--- src/rtl/fetch_pc_sequencer.sv ---
// Fetch PC sequencer: owns the architectural PC, issues one imem request at a time,
// holds the returned instruction for decode and applies taken redirects from decode/execute.
package fetch_pc_pkg;
  typedef enum logic {
    PC_INPUT_PC_PLUS_4 = 1'b0,
    PC_INPUT_ALU       = 1'b1
  } pc_input_sel_t;
endpackage

module fetch_pc_sequencer
  import fetch_pc_pkg::*;
#(
  parameter logic [31:0] RESET_VECTOR = 32'h0000_0000
) (
  input  logic          clk,
  input  logic          reset,
  output logic          imem_req_valid,
  input  logic          imem_req_ready,
  output logic [31:0]   imem_req_addr,
  input  logic          imem_rsp_valid,
  input  logic [31:0]   imem_rsp_data,
  output logic          instr_valid,
  output logic [31:0]   instr,
  output logic [31:0]   instr_pc,
  input  logic          instr_ready,
  input  logic          redirect_valid,
  input  pc_input_sel_t redirect_sel,
  input  logic [31:0]   redirect_target,
  output logic          misaligned_fault,
  output logic [2:0]    state_dbg
);

  // Handshakes: imem request transfers on a cycle with imem_req_valid && imem_req_ready;
  // addr holds while valid && !ready except when a taken redirect retargets the pending request.
  // Decode owns instr while instr_valid; it is consumed on a cycle with instr_valid && instr_ready.
  // Exactly one imem_rsp_valid pulse follows each accepted request.

  typedef enum logic [2:0] {
    IDLE  = 3'd0,
    REQ   = 3'd1,
    WAIT  = 3'd2,
    HOLD  = 3'd3,
    DROP  = 3'd4,
    FAULT = 3'd5
  } state_t;

  state_t      state;
  logic [31:0] pc;
  logic        taken;

  assign taken          = redirect_valid && (redirect_sel == PC_INPUT_ALU);
  assign imem_req_valid = (state == REQ);
  assign imem_req_addr  = pc;
  assign state_dbg      = state;

  always_ff @(posedge clk or posedge reset) begin
    if (reset) begin
      state            <= IDLE;
      pc               <= RESET_VECTOR;
      instr            <= 32'h0;
      instr_pc         <= 32'h0;
      instr_valid      <= 1'b0;
      misaligned_fault <= 1'b0;
    end else if (state != FAULT && taken) begin
      instr_valid <= 1'b0;
      if (redirect_target[1:0] != 2'b00) begin
        misaligned_fault <= 1'b1;
        state            <= FAULT;
      end else begin
        pc <= redirect_target;
        // An in-flight request to the old PC leaves one response to discard.
        case (state)
          REQ:        state <= imem_req_ready ? DROP : REQ;
          WAIT, DROP: state <= imem_rsp_valid ? REQ : DROP;
          default:    state <= REQ;
        endcase
      end
    end else begin
      case (state)
        IDLE: state <= REQ;
        REQ: begin
          if (imem_req_ready) state <= WAIT;
        end
        WAIT: begin
          if (imem_rsp_valid) begin
            instr       <= imem_rsp_data;
            instr_pc    <= pc;
            instr_valid <= 1'b1;
            pc          <= pc + 32'd4;
            state       <= HOLD;
          end
        end
        HOLD: begin
          if (instr_ready) begin
            instr_valid <= 1'b0;
            state       <= REQ;
          end
        end
        DROP: begin
          if (imem_rsp_valid) state <= REQ;
        end
        default: state <= FAULT;
      endcase
    end
  end

endmodule

--- config.mk ---
export PLATFORM = ihp-sg13g2
export DESIGN_NAME = fetch_pc_sequencer
export DESIGN_NICKNAME = d
export VERILOG_FILES = /design/src/rtl/fetch_pc_sequencer.sv
export SDC_FILE = /design/constraint.sdc
export NUM_CORES = 1
export LEC_CHECK = 0
export BUFFER_PORTS_ARGS = -buffer_cell sg13g2_buf_2
export CAP_MARGIN = 20
export CORE_MARGIN = 20
export CORE_UTILIZATION = 55
export CTS_CLUSTER_SIZE = 7
export DETAILED_ROUTE_END_ITERATION = 8
export HOLD_SLACK_MARGIN = 0.12
export PLACE_DENSITY_LB_ADDON = 0.08
export SETUP_SLACK_MARGIN = 0.1
export SYNTH_ARGS = -nofsm -noshare
export SYNTH_HDL_FRONTEND = slang
export SYNTH_SLANG_ARGS = --single-unit
--- constraint.sdc ---
create_clock -name clk -period 4.05 [get_ports clk]
set_input_delay 0.81 -clock clk [delete_from_list [all_inputs] [get_ports clk]]
set_output_delay 0.81 -clock clk [all_outputs]
set_load 0.03 [all_outputs]
# Word-level counts from Yosys, hierarchy flattened
# Cells that the tools add are included.
[op_classes]
add_sub_neg = 1
n_reduce_logical = 13
n_eq_ne = 10
mux = 18
bitwise_logic = 1
[ops]
columns = ["operator", "n"]
rows = [
  ["32-bit two-way mux", 4],
  ["32-bit by 3-bit adder with 32-bit output, second input constant", 1],
  ["3-bit two-way mux", 8],
  ["3-bit one-hot mux with 5 select lines", 1],
  ["3-bit != test, second input constant", 4],
  ["3-bit AND reduction", 3],
  ["3-bit by 2-bit == test with 1-bit output, second input constant", 2],
  ["3-bit one-hot mux with 2 select lines", 1],
  ["2-bit nonzero test", 3],
  ["4-bit AND reduction", 1],
  ["3-bit by 1-bit == test with 1-bit output, second input constant", 1],
  ["3-bit == test, second input constant", 1],
  ["3-bit logical NOT", 1],
  ["1-bit two-way mux", 3],
  ["3-bit by 1-bit != test with 1-bit output, second input constant", 1],
  ["3-bit nonzero test", 1],
  ["1-bit logical AND", 2],
  ["2-bit != test, second input constant", 1],
  ["1-bit one-hot mux with 2 select lines", 1],
  ["2-bit AND reduction", 1],
  ["2-bit OR reduction", 1],
  ["1-bit NOT", 1],
]
[word_totals]
wordCells = 49
reg_bits = 101
in_bits = 71

# Depth between registers and ports, before layout
[depth]
word_depth = 5
depth_mapped = 9
depth_no_buf = 5

# Least setup slack after synthesis
# No wires, ideal clock.
[synth_timing]
kind = "input-to-reg"
startpoint = "in redirect_sel"
endpoint = "reg state[0], in the netlist state_dbg[0]"
setup_slack_ps = 2263
required_time_ps = 3928
setup_ps = 122
path_buffers = 3
path_stages = 7
arrival_time_ps = 1665
path_cell_list = "and2_1 buf_1 and2_1 buf_1 buf_1 a21o_1 mux2_1"
[synth_via]
elab_chain_cells = 4
word_cells_on_any_way = 8
[synth_rtl]
columns = ["element", "line", "source"]
rows = [
  ["start: declaration", "27", "input pc_input_sel_t redirect_sel,"],
  ["1-bit logical AND (*)", "51", "assign taken = redirect_valid && (redirect_sel == PC_INPUT_ALU);"],
  ["1-bit logical AND (*)", "64", "end else if (state != FAULT && taken) begin"],
  ["3-bit != test (no line) / 3-bit by 1-bit != test with 1-bit output (equally long branches)", "-", ""],
  ["4-bit AND reduction (no line)", "-", ""],
  ["end signal: assignment", "73", "REQ: state <= imem_req_ready ? DROP : REQ;"],
  ["end signal: assignment", "74", "WAIT, DROP: state <= imem_rsp_valid ? REQ : DROP;"],
  ["end: declaration", "47", "state_t state;"],
]
# Every way passes the cells marked *; elsewhere a longest branch is shown, timed or not.
# A chain may end at the register's enable or synchronous reset.

# Worst setup path after layout
[layout_timing]
startpoint = "in redirect_sel"
endpoint = "reg pc[15], in the netlist imem_req_addr[15]"
[layout_via]
elab_chain_cells = 4
word_cells_on_any_way = 7
[layout_rtl]
columns = ["element", "line", "source"]
rows = [
  ["1-bit logical AND (*)", "51", ""],
  ["1-bit logical AND (*)", "64", ""],
  ["2-bit != test (no line) / 2-bit nonzero test (equally long branches)", "-", ""],
  ["3-bit AND reduction (no line)", "-", ""],
  ["end signal: assignment", "70", "pc <= redirect_target;"],
  ["end signal: assignment", "89", "pc <= pc + 32'd4;"],
  ["end: declaration", "48", "logic [31:0] pc;"],
]
# Marks and branches as above.

==> key figures <==
Global routing
  • First-pass GRT wire length: 29300 um
  • Gr usage total: 9.60%
  • Initial antenna violation count: 0
  • Total grt overflow: 0
  • Vias in the first global route: 4197
  • Largest net degree at the start of global routing: 17

Floorplanning
  • Die area: 27200 um2
  • Row count: 32
  • Chip width: 165 um
  • Initial core utilization: 57.0%
  • Die height: 165 um
  • Tap Count: 0
  • Core area: 15100 um2
  • Num ports: 173

Logic synthesis
  • Compound-Gate Fraction of Synth Area: 10.7%
  • Syn nets: 510
  • Mapped Area: 8600 um2
  • Yosys top cell area share: 57.5%
  • Multiplexer area fraction after synthesis: 12.0%
  • Synth area leader: dfrbpq_1
  • Top FF cell, synth: dfrbpq_1
  • Top cells by count, synth: 101 x dfrbpq_1, 57 x mux2_1, 38 x o21ai_1, 27 x nor2_1, 25 x nand2_1
  • Post-synthesis sequential area ratio: 57.5%
  • Syn avg cell area: 19.6 um2
  • Main combinational cell family by area after synthesis: simple AND/OR/NAND/NOR gates
  • Xor/xnor share of the synthesized area: 0.169%
  • Yosys warning count: 1
  • Most common cell in the netlist: dfrbpq_1
  • Simple-gate portion of the synthesized area: 14.8%
  • Cell count after synthesis: 439
  • #FFs+latches synth: 101
  • Synth cell types: 28
  • Synth area leaders: dfrbpq_1 58%, mux2_1 12%, o21ai_1 4.0%, nor2_1 2.3%, nand2_1 2.1%

Setup path
  • Slowest stage delay, CP: 0.26 ns
  • Critical path destination: imem_req_addr[15]
  • Crit start category: input pin
  • Crit-path cells: buf_2, and2_1, buf_1, nand3_1, nand2_1, buf_1, buf_1, buf_1, a21oi_1, a21oi_1
  • Worst setup EP type: flop
  • Worst R2R Setup Slack: 2.24 ns
  • CP required: 4.26 ns
  • Cell mode on critical path: buf_1
  • Worst setup path class: in -> reg
  • Critical path arrival: 2.29 ns
  • Crit path from: redirect_sel
  • RR Startpoint: state_dbg[2]
  • Critical path's slowest cell: nand3_1
  • Reg2Reg Depth: 9
  • Crit path max fanout: 8
  • Worst R2R End: imem_req_addr[8]

Drt
  • # DRC: 0
  • DR vias: 4060
  • First-pass DRT Iterations: 4
  • Post-DRT Antenna Nets: 0
  • Starting DRT DRC Count: 212
  • Final WL: 19900 um
  • Routed vias/inst: 6.26
  • WL/cell: 30.6 um

STA
  • Worst-margin pin slew: 0.532 ns
  • Max-slew headroom: 78.8%
  • WHS: 0.290 ns
  • Final period utilization: 51.4%
  • Final setup vio count: 0
  • Final hold viol count: 0
  • Total negative slack: 0 ns
  • RSZ-0062 raised after global routing: no
  • Max Slew Vio Count: 0
  • Maximum clock rate: 0.480 GHz
  • Final min period: 2.08 ns
  • Max-fanout violation count: 1
  • Skew final: 0.00316 ns

Hold path
  • HP Class: reg -> reg

Power
  • Leakage: 0.350 uW
  • NetSw: 1080 uW
  • Logic gate share of total power: 28.8%
  • Internal: 2530 uW
  • Peak VDD IR: 5.81 mV
  • Clock Power Share: 15.4%
  • Switching Fraction: 29.9%
  • Share of power burned in registers: 55.8%
  • Pwr dens: 340 nW/um2
  • Design Power: 3620 uW

Placed design
  • Final HPWL from detailed placement: 15900 um
  • RD Place Congestion: 0.577
  • Input/output buffers: 172
  • Placed instance count: 621

Finish
  • Share of cells above drive strength 1: 29.3%
  • Finished Layout Cells: 649
  • # diodes: 0
  • Layout Nets: 711
  • Fill cells: 690
  • Area delta synth->final: 23.6%
  • Fin util: 70.4%

CTS
  • Skew-Pair Late Insertion Delay: 0.34 ns
  • TritonCTS buffer count: 17
  • Clk root buf: buf_4
  • Setup Buffers After CTS: 0
  • Worst-path clk slew: 0.04 ns
  • CTS tree: done
  • Post-CTS sizing: 0
  • Clk sinks: 101
  • CTS Hold Buffers Added: 0
  • CTS Buffer Depth: 2
  • H-tree Lvls: 4

Outcome
  • Failing checks: fanout limit
  • Status: complete, but fails checks

Job
  • Max Cap Viol: 0
## state kept, by name (all words and copies together) (netlist names)
name              flops
imem_req_addr        32
instr                32
instr_pc             32
state_dbg             3
instr_valid           1
misaligned_fault      1
## worst max-delay path: cells and delay by family
family / cells / cell delay, ns
AO/OA/AOI/OAI: 2 / 0.16
buffers and inverters: 5 / 0.72
AND/OR/NAND/NOR: 3 / 0.59
## per-layer routing
metal   track usage, %  vias up  wire (um)
Metal2            24.1     1891      10500
Metal1               -     2071          -
Metal3            15.3       98       8870
Metal4          0.0507        0        494
Metal5               0        -          0
## how the worst min path moves through the flow
stage          slack, ns                to             start  cells after the start
4_1_cts             0.29      instr_pc[16]      instr_pc[16]                      2
3_5_place_dp        0.28       instr_pc[3]       instr_pc[3]                      2
3_3_place_gp        0.27       instr_pc[5]       instr_pc[5]                      2
2_1_floorplan       0.35      instr_pc[10]      instr_pc[10]                      2
6_report            0.29      instr_pc[17]      instr_pc[17]                      2
5_1_grt             0.31  misaligned_fault  misaligned_fault                      1
## power by group through the flow
stage	clock network, uW	registers, uW	logic [uW]
floorplan	0	2310	346
global placement	0	2020	1030
detailed placement	0	2030	1050
CTS	567	2020	1050
global route	605	2050	1110
finish	557	2020	1040
## cells in the final DEF, fill, tap and decap left out, drive strengths merged
cell type	synthesis	layout
nand2b	5	5
nor2	27	27
or2	5	5
nand3b	4	4
and2	7	7
buf	39	238
nand3	20	20
mux2	57	57
o21ai	38	38
a221oi	12	12
or3	2	2
nor4	9	9
nand4	11	11
nand2	25	25
xnor2	1	1
nor3	12	12
and4	6	6
a21o	7	7
inv	13	24
nor2b	3	3
dfrbpq	101	101
a21oi	19	19
a22oi	13	13
and3	3	3
## through the flow
step / worst slack (ns) / cell area [um2]
floorplan: 1.29 / 8600
global placement: 1.77 / 10200
detailed placement: 1.65 / 10200
CTS: 2.00 / 10600
global route: 1.88 / 10600
finish: 1.97 / 10600
## layout make-up
type                    count  area [um2]  area share (%)
clock buffers              17         392            3.69
clock inverters            11        59.9           0.563
inverters                  13        70.8           0.666
multi-input cells         286        3250            30.5
flip-flops and latches    101        4950            46.5
repair buffers            221        1920            18.0
## logic make-up (layout without fill, tap and decap cells)
group                     after synthesis  in the layout
and+or+nand+nor                       139            139
buffers and inverters                  52            262
muxes                                  57             57
DFF                                   101            101
xor gates and xnor gates                1              1
AOI/OAI and AO/OA                      89             89
Power figures use the tool's default switching activity.
